`config.mk`:
```
export PLATFORM = asap7
export DESIGN_NAME = uart_receiver_fifo
export DESIGN_NICKNAME = d
export VERILOG_FILES = /design/src/rtl/uart_receiver_fifo.sv
export SDC_FILE = /design/constraint.sdc
export NUM_CORES = 1
export LEC_CHECK = 0
export ABC_AREA = 1
export BUFFER_PORTS_ARGS = -buffer_cell BUFx2_ASAP7_75t_R
export CAP_MARGIN = 15
export CORE_MARGIN = 1.5
export CORE_UTILIZATION = 40
export CORNER = BC
export DETAILED_ROUTE_END_ITERATION = 6
export MAX_ROUTING_LAYER = M5
export PLACE_DENSITY = 0.66
export SYNTH_ARGS = -nofsm -noshare
export SYNTH_HDL_FRONTEND = slang
export SYNTH_SLANG_ARGS = --single-unit
export TNS_END_PERCENT = 5
```
`constraint.sdc`:
```
# times in ps, capacitances in fF
create_clock -name clk -period 350 [get_ports clk]
set_clock_uncertainty 10 [all_clocks]
set_input_delay 35 -clock clk [delete_from_list [all_inputs] [get_ports clk]]
set_output_delay 35 -clock clk [all_outputs]
set_load 2 [all_outputs]
```
`src/rtl/uart_receiver_fifo.sv`:
```
// UART receiver with 16x oversampling, 3-sample majority voting and false-start
// rejection, feeding a first-word-fall-through receive FIFO with valid/ready drain.
module uart_receiver_fifo #(
  parameter int CLK_FREQ_HZ = 50000000,
  parameter int DATA_BITS   = 8,
  parameter int PARITY_EN   = 1,
  parameter int PARITY_ODD  = 0,
  parameter int STOP_BITS   = 1,
  parameter int FIFO_DEPTH  = 4
) (
  input  logic                                 clk,
  input  logic                                 reset,
  input  logic [2:0]                           baud_select,
  input  logic                                 Rx_EN,
  input  logic                                 RxD,
  input  logic                                 Rx_READY,
  output logic [DATA_BITS-1:0]                 Rx_DATA,
  output logic                                 Rx_PERROR,
  output logic                                 Rx_FERROR,
  output logic                                 Rx_VALID,
  output logic                                 Rx_OVERRUN,
  output logic [$clog2(FIFO_DEPTH+1)-1:0]      fifo_count
);

  function automatic int calc_div(input int baud);
    return (CLK_FREQ_HZ + baud * 8) / (baud * 16);
  endfunction

  localparam int DW = $clog2(calc_div(300) + 1);
  localparam int PW = $clog2(FIFO_DEPTH);
  localparam int CW = $clog2(FIFO_DEPTH + 1);
  localparam logic [DW-1:0] DIV_TBL [8] = '{
    DW'(calc_div(300)),   DW'(calc_div(1200)),  DW'(calc_div(4800)),  DW'(calc_div(9600)),
    DW'(calc_div(19200)), DW'(calc_div(38400)), DW'(calc_div(57600)), DW'(calc_div(115200))
  };
  localparam logic       ODD      = (PARITY_ODD != 0);
  localparam logic       HAS_PAR  = (PARITY_EN != 0);
  localparam logic       TWO_STOP = (STOP_BITS == 2);
  localparam logic [3:0] NBITS    = 4'(DATA_BITS);

  typedef enum logic [2:0] {IDLE, START, DATA, PARITY, STOP} state_t;

  state_t                state;
  logic                  rx_meta, rx_sync, rx_prev;
  logic [DW-1:0]         div_q, pre;
  logic [3:0]            tcnt;
  logic [1:0]            samp;
  logic [3:0]            bit_cnt;
  logic                  stop_cnt;
  logic [DATA_BITS-1:0]  shreg;
  logic                  perr, ferr;
  logic                  push_vld, push_perr, push_ferr;
  logic [DATA_BITS-1:0]  push_data;
  logic                  tick, maj;

  assign tick = (state != IDLE) && (pre == div_q - 1'b1);
  // samp holds ticks 7 and 8; the live synchronised value is tick 9
  assign maj  = (samp[1] & samp[0]) | (samp[1] & rx_sync) | (samp[0] & rx_sync);

  always_ff @(posedge clk) begin
    if (reset) begin
      state     <= IDLE;
      rx_meta   <= 1'b1;
      rx_sync   <= 1'b1;
      rx_prev   <= 1'b1;
      div_q     <= '0;
      pre       <= '0;
      tcnt      <= '0;
      samp      <= '0;
      bit_cnt   <= '0;
      stop_cnt  <= 1'b0;
      shreg     <= '0;
      perr      <= 1'b0;
      ferr      <= 1'b0;
      push_vld  <= 1'b0;
      push_data <= '0;
      push_perr <= 1'b0;
      push_ferr <= 1'b0;
    end else begin
      rx_meta  <= RxD;
      rx_sync  <= rx_meta;
      rx_prev  <= rx_sync;
      push_vld <= 1'b0;
      if (state != IDLE) pre <= tick ? '0 : pre + 1'b1;
      if (!Rx_EN) begin
        state <= IDLE;
      end else if (state == IDLE) begin
        // a falling edge needs a prior 1, so a held break never restarts a frame
        if (rx_prev && !rx_sync) begin
          state    <= START;
          div_q    <= DIV_TBL[baud_select];
          pre      <= '0;
          tcnt     <= '0;
          bit_cnt  <= '0;
          stop_cnt <= 1'b0;
          perr     <= 1'b0;
          ferr     <= 1'b0;
        end
      end else if (tick) begin
        tcnt <= tcnt + 1'b1;
        if (tcnt == 4'd7 || tcnt == 4'd8) samp <= {samp[0], rx_sync};
        if (tcnt == 4'd9) begin
          case (state)
            START:  if (maj) state <= IDLE;
            DATA: begin
              shreg   <= {maj, shreg[DATA_BITS-1:1]};
              bit_cnt <= bit_cnt + 1'b1;
            end
            PARITY: perr <= (maj != ((^shreg) ^ ODD));
            STOP: begin
              if (!maj) ferr <= 1'b1;
              if (stop_cnt == TWO_STOP) begin
                push_vld  <= 1'b1;
                push_data <= shreg;
                push_perr <= perr;
                push_ferr <= ferr | ~maj;
                state     <= IDLE;
              end
            end
            default: ;
          endcase
        end
        if (tcnt == 4'd15) begin
          case (state)
            START:  state <= DATA;
            DATA:   if (bit_cnt == NBITS) state <= HAS_PAR ? PARITY : STOP;
            PARITY: state <= STOP;
            STOP:   stop_cnt <= 1'b1;
            default: ;
          endcase
        end
      end
    end
  end

  logic [DATA_BITS+1:0] mem [FIFO_DEPTH];
  logic [PW-1:0]        wp, rp;
  logic [CW-1:0]        count;
  logic                 ovr, pop, full, wr;

  assign Rx_VALID   = (count != '0);
  assign pop        = Rx_VALID && Rx_READY;
  assign full       = (count == CW'(FIFO_DEPTH));
  // a full FIFO still accepts a frame when the head leaves on the same cycle
  assign wr         = push_vld && (!full || pop);
  assign {Rx_DATA, Rx_PERROR, Rx_FERROR} = Rx_VALID ? mem[rp] : '0;
  assign Rx_OVERRUN = ovr;
  assign fifo_count = count;

  always_ff @(posedge clk) begin
    if (wr) mem[wp] <= {push_data, push_perr, push_ferr};
  end

  always_ff @(posedge clk) begin
    if (reset) begin
      wp    <= '0;
      rp    <= '0;
      count <= '0;
      ovr   <= 1'b0;
    end else begin
      if (wr)  wp <= wp + 1'b1;
      if (pop) rp <= rp + 1'b1;
      count <= count + CW'(wr) - CW'(pop);
      if (!Rx_EN)                        ovr <= 1'b0;
      else if (push_vld && full && !pop) ovr <= 1'b1;
    end
  end

endmodule
```
==> reports/results.tsv, run 1 <==
stage	metric	value	unit
setup_path	critical path type	register to register	
setup_path	CP Launch Type	register	
timing	unrepaired setup endpoints after global routing	no	
power_and_ir_drop	combinational share of power	0.228	
global_routing	largest net degree at the start of global routing	23	
global_routing	first-pass GRT wire length	2469	um
routing	Antenna Nets Post-Route	0	
routing	routed len/inst	1.648	um
timing	slew of the pin with the lowest slew margin	146.3	ps
floorplan	Core Box Area	225.3	um^2
floorplan	Die Height	18.23	um
synthesis	Synth Net Count	750	
synthesis	Synth Instances	741	
synthesis	post-synthesis sequential area ratio	0.3584	
clock_network	root buf cell	BUFx4	
synthesis	Mapped Area	92.74	um^2
routing	vias	5694	
power_and_ir_drop	VDD IR max	0.006415	V
routing	M3 wire len	737	um
final_layout	Total Nets Final	780	
global_routing	Overflow after GRT	0	
place	dpl hpwl	1067	um
timing	fin crit period	315.9	ps
routing	initial drt markers	66	
timing	final setup TNS	0	ps
place	Port Buf Inserts	22	
final_layout	share of post-route cells with drive strength above 1	0.2436	
clock_network	post-CTS resize count	0	
final_layout	Layout fillers	1106	
power_and_ir_drop	Net Sw Frac	0.3230	
timing	Setup-failing EPs final	0	
setup_path	Critical Path Sink Type	register	
synthesis	YS warnings	1	
setup_path	CP required	387	ps
synthesis	Synth cell types	35	
floorplan	die footprint	332.2	um^2
setup_path	CP max FO	10	
power_and_ir_drop	clock power share	0.415	
timing	Final Hold Viols	0	
routing	DRC Markers	0	
final_layout	Layout area overhead	11.70	%
timing	Fmax achieved	3.165	GHz
power_and_ir_drop	Psw	479.7	uW
final_layout	area of the multi-input gates	52.30	um^2
clock_network	CTS H-tree lvls	4	
synthesis	Main synth FF type	DFFHQNx1	
timing	relative slew slack	0.5427	
timing	final slew viol count	0	
run_status	status	completed	
clock_network	TritonCTS Sinks	114	
hold_path	HP Class	input port to register	
power_and_ir_drop	PwrDens	14340	nW/um^2
routing	TritonRoute pass-1 iters	4	
clock_network	clock insertion delay at the later pin of the skew report	62	ps
power_and_ir_drop	Sequential Power Share	0.356	
floorplan	Ports	23	
setup_path	critical path data arrival time	353	ps
final_layout	ANT cells	0	
synthesis	Yosys reg bits	114	
routing	Routed WL	1473	um
floorplan	row cnt	55	
hold_path	number of cells on the worst hold path	4	
power_and_ir_drop	internal power	1005	uW
floorplan	Initial Util	0.4116	
setup_path	worst reg2reg path depth	12	
synthesis	fraction of registers with async set/reset	0	
clock_network	CTS buffer count	17	
job	Max-cap violations	0	
place	Placer Congestion	0.5791	
synthesis	Avg Cell Area, Syn	0.1252	um^2
routing	M2 Routed Length	638	um
routing	DR WL M4	67	um
clock_network	Max Buffers Root-to-Sink	2	
clock_network	CTS tree	done	
timing	crit share post-route	0.9026	
routing	Via density	6.369	
floorplan	Die W	18.23	um
final_layout	Final Core Density	0.4597	
power_and_ir_drop	Leak	0.06481	uW
final_layout	register area	33.24	um^2
global_routing	vias in the first global route	5406	
clock_network	Clk pin slew, worst setup/hold paths	13	ps
global_routing	Global Route Usage Sum	0.07441	
-- stage by stage --
step	hold WS [ps]	setup WS [ps]	cells	area, um^2	total power [uW]
floorplan	20.38	65.03	741	92.74	811.0
global placement	22.29	39.12	850	95.66	886.8
detailed placement	22.38	34.73	850	95.66	887.8
CTS	4.259	36.74	894	103.6	1499
global route	5.384	20.96	894	103.6	1532
finish	6.601	34.08	894	103.6	1485
-- area by class of cell --
type,instances,share of cell area
Sequential cell,114,0.3209
Tap cell,110,0.03096
Clock inverter,14,0.03139
Multi-Input combinational cell,492,0.5049
Clock buffer,18,0.03673
Inverter,103,0.04363
Timing Repair Buffer,43,0.03153
-- final timing paths --
check / from / to / slack [ps]
setup / recovery: div_q[2] / bit_cnt[1] / 34
hold / removal: Rx_READY / register / 7
setup reg to reg: div_q[2] / bit_cnt[1] / 34
hold reg to reg: rx_meta / rx_sync / 22
-- cell families after synthesis --
logic type      Yosys count  synth area share
flops                   114            0.3584
xor+xnor                 31           0.05377
fa+ha+maj                 2          0.003616
buf+inv                 135           0.07766
compound gates          209            0.2377
simple gates            250            0.2688
-- critical path: stages (launching register included) --
cell	delay [ps]
DFFHQNx1	49
NAND2x1	23
NOR2x2	28
NAND3x2	24
XOR2x2	33
NOR2x2	10
NAND2x1	10
NOR2x1	9
NAND2x1	9
OAI21x1	17
NAND3x1	46
OAI21x1	15
AOI21x1	9
-- registers in the layout, summed over array words and instances (netlist names), 2 cells and up, named ones only --
| name | flops |
|---|---|
| bit_cnt | 4 |
| push_data | 8 |
| rp | 2 |
| shreg | 8 |
| wp | 2 |
| tcnt | 4 |
| fifo_count | 3 |
| samp | 2 |
| state | 3 |
| pre | 14 |
| mem | 40 |
| div_q | 12 |
-- power by group through the flow --
stage,combinational [uW],sequential (uW),clock (uW)
6_report,339,529,617
5_1_grt,361,530,641
4_1_cts,346,529,624
3_5_place_dp,342,545,0
3_3_place_gp,341,545,0
2_1_floorplan,269,542,0
-- layout by cell type (no fill, tap or decap), drive strengths merged, types with 2 or more instances in the layout --
master	n
AND4	3
DFFHQN	114
AOI211	5
AO21	78
NOR3	7
BUF	61
NOR2	93
XNOR2	5
OAI21	38
XOR2	26
NAND3	21
AND3	24
AOI21	43
CKINVDC	8
INV	109
OA211	7
NAND2	68
OA21	34
OR2	2
OR4	2
AND2	29
-- cell usage after synthesis (3+ instances only) --
cell	number	share of area
OAI21x1	38	0.048
NAND2x2	4	0.0063
BUFx3	4	0.0038
NOR2x2	5	0.0079
OA211x2	7	0.0088
XNOR2x2	5	0.0086
BUFx6f	4	0.0063
AND4x1	3	0.0033
NAND2x1	64	0.060
INVx1	102	0.048
NOR2x1	88	0.083
AOI21x1	43	0.054
NOR3x1	6	0.010
AND3x1	24	0.023
AOI211x1	5	0.0094
BUFx2	24	0.019
OA21x2	34	0.037
XOR2x2	25	0.043
NAND3x1	19	0.033
AO21x1	78	0.074
DFFHQNx1	114	0.36
AND2x2	29	0.027
-- repair_timing --
action                    4_1_cts  5_1_grt
hold buffers                   12        0
setup buffers                   0        0
hold endpoints to repair        5        0
-- per-layer routing --
metal | global-route usage | part of all wire | up-vias
M1 | - | - | 2447
M2 | 0.1294 | 0.43 | 3077
M3 | 0.1162 | 0.50 | 146
M4 | 0.01484 | 0.045 | 24
M5 | 0.01762 | 0.020 | 0
M6 | - | 0 | 0
M7 | - | 0 | -
(Power assumes the default switching activity.)
==> inputs of run 2 (changes only) <==
--- a/config.mk
+++ b/config.mk
@@ -11,9 +11,10 @@
 export CORE_MARGIN = 1.5
 export CORE_UTILIZATION = 40
 export CORNER = BC
+export CTS_BUF_LIST = BUFx4_ASAP7_75t_R BUFx8_ASAP7_75t_R
 export DETAILED_ROUTE_END_ITERATION = 6
 export MAX_ROUTING_LAYER = M5
-export PLACE_DENSITY = 0.66
+export PLACE_DENSITY = 0.68
 export SYNTH_ARGS = -nofsm -noshare
 export SYNTH_HDL_FRONTEND = slang
 export SYNTH_SLANG_ARGS = --single-unit
==> constraint.sdc (replaced) <==
# times in ps, capacitances in fF
create_clock -name clk -period 270 [get_ports clk]
set_clock_uncertainty 10 [all_clocks]
set_input_delay 27 -clock clk [delete_from_list [all_inputs] [get_ports clk]]
set_output_delay 27 -clock clk [all_outputs]
set_load 2 [all_outputs]
==> run 2 against run 1 <==
Effect of this change:
- the flow now finishes with violations (negative setup slack)
- via count grew 4.0%
- clock power grew 8.8%
- sequential power grew 29%
- largest power group is now sequential cells
==> reports/results.tsv, run 2 (synthesis gave the netlist of run 1 again) <==
stage	metric	value	unit	change
run_status	status	complete, but fails checks		
run_status	violated checks	negative setup slack		
timing	fin crit period	273.3	ps	-42.58 ps
setup_path	critical path type	register to register		
final_layout	Final Core Density	0.4797		+0.01993
global_routing	vias in the first global route	5736		+6.1%
power_and_ir_drop	PwrDens	16880	nW/um^2	+18%
routing	vias	5923		+4.0%
timing	slew of the pin with the lowest slew margin	100.9	ps	-45.48 ps
final_layout	Total Nets Final	841		+7.8%
clock_network	root buf cell	BUFx4		
place	placed cells	903		+6.2%
floorplan	Initial Util	0.4116		unchanged
floorplan	die footprint	332.2	um^2	unchanged
timing	relative slew slack	0.6848		+0.1421
setup_path	CP Launch Type	register		
routing	M3 wire len	770	um	+4.5%
routing	DR WL M4	73	um	+9.0%
floorplan	Ports	23		unchanged
final_layout	ANT cells	0		unchanged
routing	DRC Markers	0		unchanged
final_layout	Finished Layout Cells	955		+6.8%
timing	Final Hold Viols	0		unchanged
clock_network	Clk pin slew, worst setup/hold paths	13	ps	about the same
floorplan	row cnt	55		unchanged
routing	initial drt markers	84		+27%
final_layout	most frequent cells in the layout	113 x DFFHQNx1, 102 x INVx1, 88 x NOR2x1, 78 x AO21x1, 63 x BUFx3		
floorplan	Core Box Area	225.3	um^2	unchanged
routing	Via density	6.202		-2.6%
routing	Antenna Nets Post-Route	0		unchanged
routing	max layer used	M5		
floorplan	Die Height	18.23	um	unchanged
global_routing	largest net degree at the start of global routing	22		-4.3%
setup_path	Critical Path Sink Type	register		
timing	Setup-failing EPs final	13		+13
place	Placer Congestion	0.5591		-3.5%
global_routing	first-pass GRT wire length	2573	um	+4.2%
timing	crit share post-route	1.012		+0.1097
routing	Routed WL	1521	um	+3.3%
setup_path	CP Buf/Inv Count	1		+1
setup_path	critical path data arrival time	308	ps	-46 ps
global_routing	Global Route Usage Sum	0.07718		+0.002767
setup_path	CP required	304	ps	-83 ps
routing	TritonRoute pass-1 iters	2		-2
final_layout	largest registers	mem x40, pre x14, div_q x12		
routing	routed len/inst	1.593	um	-3.3%
clock_network	TritonCTS Sinks	114		unchanged
final_layout	commonest non-fill, non-tap cell in the layout	DFFHQNx1		
hold_path	HP Class	input port to register		
place	pre-CTS setup slack	-9.290	ps	-44.02 ps
place	dpl hpwl	1110	um	+4.0%
timing	setup ws final	-3.345	ps	-37.42 ps
setup_path	Top delay family on crit path	simple AND/OR/NAND/NOR gates		
timing	hold_ws	2.766	ps	-3.835 ps
final_layout	Layout area overhead	16.54	%	
clock_network	clock insertion delay at the later pin of the skew report	58	ps	-4 ps
global_routing	Overflow after GRT	0		unchanged
power_and_ir_drop	VDD IR max	0.008104	V	+26%
setup_path	crit-path cells	NAND2x2 -> NOR2x2 -> NAND3x2 -> XOR2x2 -> NOR2x2 -> NAND2x1 -> NOR2x1 -> NAND2x1 -> OAI21x1 -> NAND3x1 -> BUFx6f -> OAI21x1 -> AOI21x1		
timing	Fmax achieved	3.658	GHz	+16%
clock_network	Max Buffers Root-to-Sink	2		unchanged
timing	unrepaired setup endpoints after global routing	yes		
clock_network	CTS tree	done		
final_layout	Largest Register	mem		
setup_path	CP max FO	8		-2
final_layout	max reg flops	40		unchanged
routing	M2 Routed Length	658	um	+3.1%
clock_network	CTS buffer count	17		unchanged
clock_network	CTS H-tree lvls	4		unchanged
job	Max-cap violations	0		unchanged
power_and_ir_drop	Leak	0.07157	uW	+10%
floorplan	Die W	18.23	um	unchanged
setup_path	slowest CP cell	DFFHQNx2		
timing	final slew viol count	0		unchanged
setup_path	Max stage delay on crit path	46	ps	-2 ps
final_layout	share of post-route cells with drive strength above 1	0.3030		+0.05934
place	Port Buf Inserts	22		unchanged
==> run 2: cell count changes in the layout (fill, tap and decap cells not counted), moves of 3 or more <==
cell | previous run | this run
BUFx3 | 9 | 63
BUFx10 | 16 | 0
BUFx8 | 0 | 16
BUFx6f | 0 | 4
INVx4 | 0 | 3
==> run 2: worst paths after layout <==
path	startpoint	end	slack, ps	cells after the start
worst max-delay path	div_q[4]	bit_cnt[1]	-3	13
worst min-delay path	Rx_EN	stop_cnt	3	4
worst max register to register	div_q[4]	bit_cnt[1]	-3	13
worst min register to register	rx_meta	rx_sync	19	1
==> run 2: layout make-up <==
class	instances	area, um^2
Clock buffer	17	2.901
Clock inverter	15	2.785
Fill cell	1127	117.3
Inverter	103	4.520
Multi-Input combinational cell	493	52.69
Sequential cell	114	33.26
Tap cell	110	3.208
Timing Repair Buffer	103	8.719
==> run 2: power breakdown <==
part	total [uW]	leakage, uW	switching, uW	internal, uW
clock	671	0.00394	343	328
combinational	472	0.0506	260	212
sequential	681	0.0171	15.7	666
==> run 2: timing repair <==
action	CTS	global route
cloned	1	0
resized for setup	3	1
setup buffers	5	0
hold buffers	14	0
pin swaps	6	5
endpoints found under the setup margin	39	43
hold endpoints to repair	14	0
==> run 2: per-layer routing <==
metal	up-vias	track usage
M2	3187	0.1352
M4	20	0.01924
M3	147	0.1212
M7	-	-
M5	0	0.01248
M1	2569	-
M6	0	-
==> run 2: per-stage QoR <==
stage	setup TNS [ps]	power [uW]	cell area [um^2]
detailed placement	-224.6	1173	100.5
floorplan	-276.8	1051	92.76
finish	-21.49	1825	108.1
CTS	-5.515	1838	108.0
global route	-386.0	1882	108.1
global placement	-127.2	1171	100.5
==> run 2: worst register-to-register path: cells and delay by family (launching register included) <==
kind                   cells  stage delay (ps)
AND/OR/NAND/NOR            8              120
flip-flops                 1               46
XOR/XNOR                   1               33
AO/OA/AOI/OAI              3               31
buffers and inverters      1               20
==> inputs of run 3 (changes only) <==
==> constraint.sdc (replaced) <==
# times in ps, capacitances in fF
create_clock -name clk -period 270 [get_ports clk]
set_clock_uncertainty 10 [all_clocks]
set_input_delay 27 -clock clk [delete_from_list [all_inputs] [get_ports clk]]
set_output_delay 27 -clock clk [all_outputs]
set_load 10 [all_outputs]
==> run 3 against run 2 <==
Effect of this change:
- final area down 0.22%
- fmax up 0.75%
- via count up 0.10%
- global-route usage up 0.16 points
- the flow still finishes with violations (negative setup slack)
- worst hold slack better by 3.8 ps
- clock-buffer cell count up 1
- final cell count up 0.10%
- critical endpoint is now push_data[5]
==> reports/results.tsv, run 3 (synthesis gave the netlist of run 1 again) <==
stage	metric	value	unit	change
clock_network	TritonCTS Sinks	114		unchanged
timing	fin crit period	271.3	ps	-2.034 ps
setup_path	Max stage delay on crit path	47	ps	about the same
power_and_ir_drop	Leak	0.07168	uW	+0.16%
final_layout	Total Nets Final	842		+0.12%
place	placed cells	903		unchanged
routing	routed len/inst	1.590	um	-0.17%
floorplan	row cnt	55		unchanged
final_layout	largest registers	mem x40, pre x14, div_q x12		
hold_path	Hold Crit Endpoint	rx_meta		
timing	Fmax achieved	3.686	GHz	+0.75%
clock_network	Max Buffers Root-to-Sink	2		unchanged
hold_path	number of cells on the worst hold path	5		+1
floorplan	Initial Util	0.4116		unchanged
power_and_ir_drop	Sequential Power Share	0.342		-0.031
routing	Via density	6.202		about the same
power_and_ir_drop	combinational share of power	0.326		+0.067
setup_path	Worst setup startpoint	div_q[4]		
setup_path	worst reg2reg path depth	11		-2
setup_path	crit-path cells	NAND2x2 -> NOR2x2 -> NAND3x1 -> XOR2x2 -> AND4x1 -> NAND3x1 -> NOR2x2 -> NAND3x1 -> BUFx6f -> AND2x2 -> NOR2x1		
timing	crit share post-route	1.005		-0.007535
floorplan	die footprint	332.2	um^2	unchanged
clock_network	CTS tree	done		
setup_path	CP max FO	21		+13
setup_path	CP required	309	ps	+4 ps
place	dpl hpwl	1130	um	+1.8%
setup_path	cell mode on critical path	NAND3x1		
timing	setup ws final	-1.311	ps	+2.034 ps
timing	Setup-failing EPs final	12		-1
setup_path	R2R Setup Slk	-1	ps	+2 ps
clock_network	CTS buffer count	17		unchanged
place	Placer Congestion	0.5636		+0.80%
setup_path	Critical Path Sink Type	register		
job	Max-cap violations	0		unchanged
hold_path	HP Class	input port to register		
timing	final setup TNS	-12.22	ps	+9.268 ps
place	Port Buf Inserts	22		unchanged
final_layout	ANT cells	0		unchanged
setup_path	worst reg2reg path endpoint	push_data[5]		
timing	final slew viol count	0		unchanged
final_layout	Finished Layout Cells	956		+0.10%
clock_network	CTS H-tree lvls	4		unchanged
power_and_ir_drop	internal power	1220	uW	+1.2%
global_routing	vias in the first global route	5725		-0.19%
final_layout	most frequent cells in the layout	113 x DFFHQNx1, 101 x INVx1, 88 x NOR2x1, 78 x AO21x1, 62 x NAND2x1		
clock_network	Clk pin slew, worst setup/hold paths	14	ps	about the same
power_and_ir_drop	PwrDens	18470	nW/um^2	+9.4%
final_layout	Largest Register	mem		
setup_path	critical path data arrival time	310	ps	+2 ps
setup_path	critical path type	register to register		
global_routing	largest net degree at the start of global routing	22		unchanged
floorplan	Die Height	18.23	um	unchanged
floorplan	Die W	18.23	um	unchanged
routing	Routed WL	1520	um	about the same
final_layout	Layout area overhead	16.29	%	
run_status	violated checks	negative setup slack		
final_layout	share of post-route cells with drive strength above 1	0.3061		+0.003188
global_routing	first-pass GRT wire length	2629	um	+2.2%
final_layout	commonest non-fill, non-tap cell in the layout	DFFHQNx1		
power_and_ir_drop	clock power share	0.331		-0.037
hold_path	min-delay src	RxD		
routing	DRC Markers	0		unchanged
global_routing	Overflow after GRT	0		unchanged
timing	Final Hold Viols	0		unchanged
power_and_ir_drop	Net Sw Frac	0.3877		+0.04848
final_layout	max reg flops	40		unchanged
power_and_ir_drop	total power	1992	uW	+9.2%
power_and_ir_drop	VDD IR max	0.008124	V	+0.24%
clock_network	clock insertion delay at the later pin of the skew report	60	ps	+2 ps
global_routing	Global Route Usage Sum	0.07881		+0.001633
routing	Antenna Nets Post-Route	0		unchanged
timing	relative slew slack	0.7427		+0.05797
final_layout	Layout fillers	1130		+0.27%
run_status	status	complete, but fails checks		
setup_path	worst r2r src	div_q[4]		
timing	slew of the pin with the lowest slew margin	82.32	ps	-18.55 ps
clock_network	root buf cell	BUFx4		
setup_path	CP Launch Type	register		
power_and_ir_drop	Psw	772.5	uW	+25%
floorplan	Core Box Area	225.3	um^2	unchanged
floorplan	Ports	23		unchanged
setup_path	slowest CP cell	DFFHQNx2		
routing	initial drt markers	74		-12%
timing	unrepaired setup endpoints after global routing	yes		
routing	TritonRoute pass-1 iters	3		+1
routing	vias	5929		+0.10%
run 3: cell count changes in the layout (fill, tap and decap cells not counted), moves of 2 or more:
cell,change
CKINVDCx6p67,-3
INVx8,-2
INVx2,+2
INVx4,-3
BUFx2,+2
INVx6,+3
BUFx3,-2
INVx5,+2
run 3: how the worst max path moves through the flow:
stage | endpoint | slack (ps)
finish | push_data[5] | -1
detailed placement | bit_cnt[1] | -9
global route | bit_cnt[0] | -13
CTS | bit_cnt[1] | -2
global placement | bit_cnt[2] | -6
floorplan | shreg[5] | -14
run 3: stage by stage:
| stage | cell area [um^2] | util | setup slack (ps) | hold WS [ps] |
|---|---|---|---|---|
| 2_1_floorplan | 92.76 | - | -13.87 | 20.38 |
| 3_3_place_gp | 100.5 | 0.4462 | -5.951 | 23.21 |
| 3_5_place_dp | 100.5 | 0.4462 | -8.970 | 23.12 |
| 4_1_cts | 107.6 | 0.4773 | -1.628 | 0.1779 |
| 5_1_grt | 107.8 | 0.4786 | -13.50 | 3.954 |
| 6_report | 107.8 | 0.4786 | -1.311 | 6.568 |
run 3: routing by layer:
| layer | vias up | GRT usage | wire length, um |
|---|---|---|---|
| M7 | - | - | 0 |
| M6 | 0 | - | 0 |
| M5 | 0 | 0.01725 | 27 |
| M4 | 20 | 0.01734 | 73 |
| M3 | 126 | 0.1217 | 763 |
| M2 | 3214 | 0.1385 | 656 |
| M1 | 2569 | - | - |
run 3: final cells by class:
cell class,count,area (um^2),area share
clock buffers,18,3.076,0.02853
clock inverters,14,2.114,0.01960
multi-input cells,493,52.82,0.4898
flip-flops and latches,114,33.26,0.3084
inverters,103,4.534,0.04204
repair buffers,104,8.835,0.08193
well taps,110,3.208,0.02974
run 3: critical path, delay by kind of cell, from the launching register on:
family / cells / cell delay, ps
and+or+nand+nor: 9 / 145
DFF: 1 / 47
xor gates and xnor gates: 1 / 32
buffers and inverters: 1 / 20
run 3: power by group through the flow:
stage	Combinational, uW	Sequential (uW)	Clock [uW]
after detailed placement	645	703	0
after CTS	656	682	668
after global placement	643	703	0
after global routing	679	683	691
final	650	682	660
after floorplan	521	703	0
run 3: repair_timing:
action                     in CTS  in global routing
pin swaps                       2                 12
cloned                          1                  0
gates resized for setup         4                  4
setup endpoints to repair      32                 53
hold buffers                   15                  1
hold endpoints to repair       16                  1
setup buffers                   3                  1
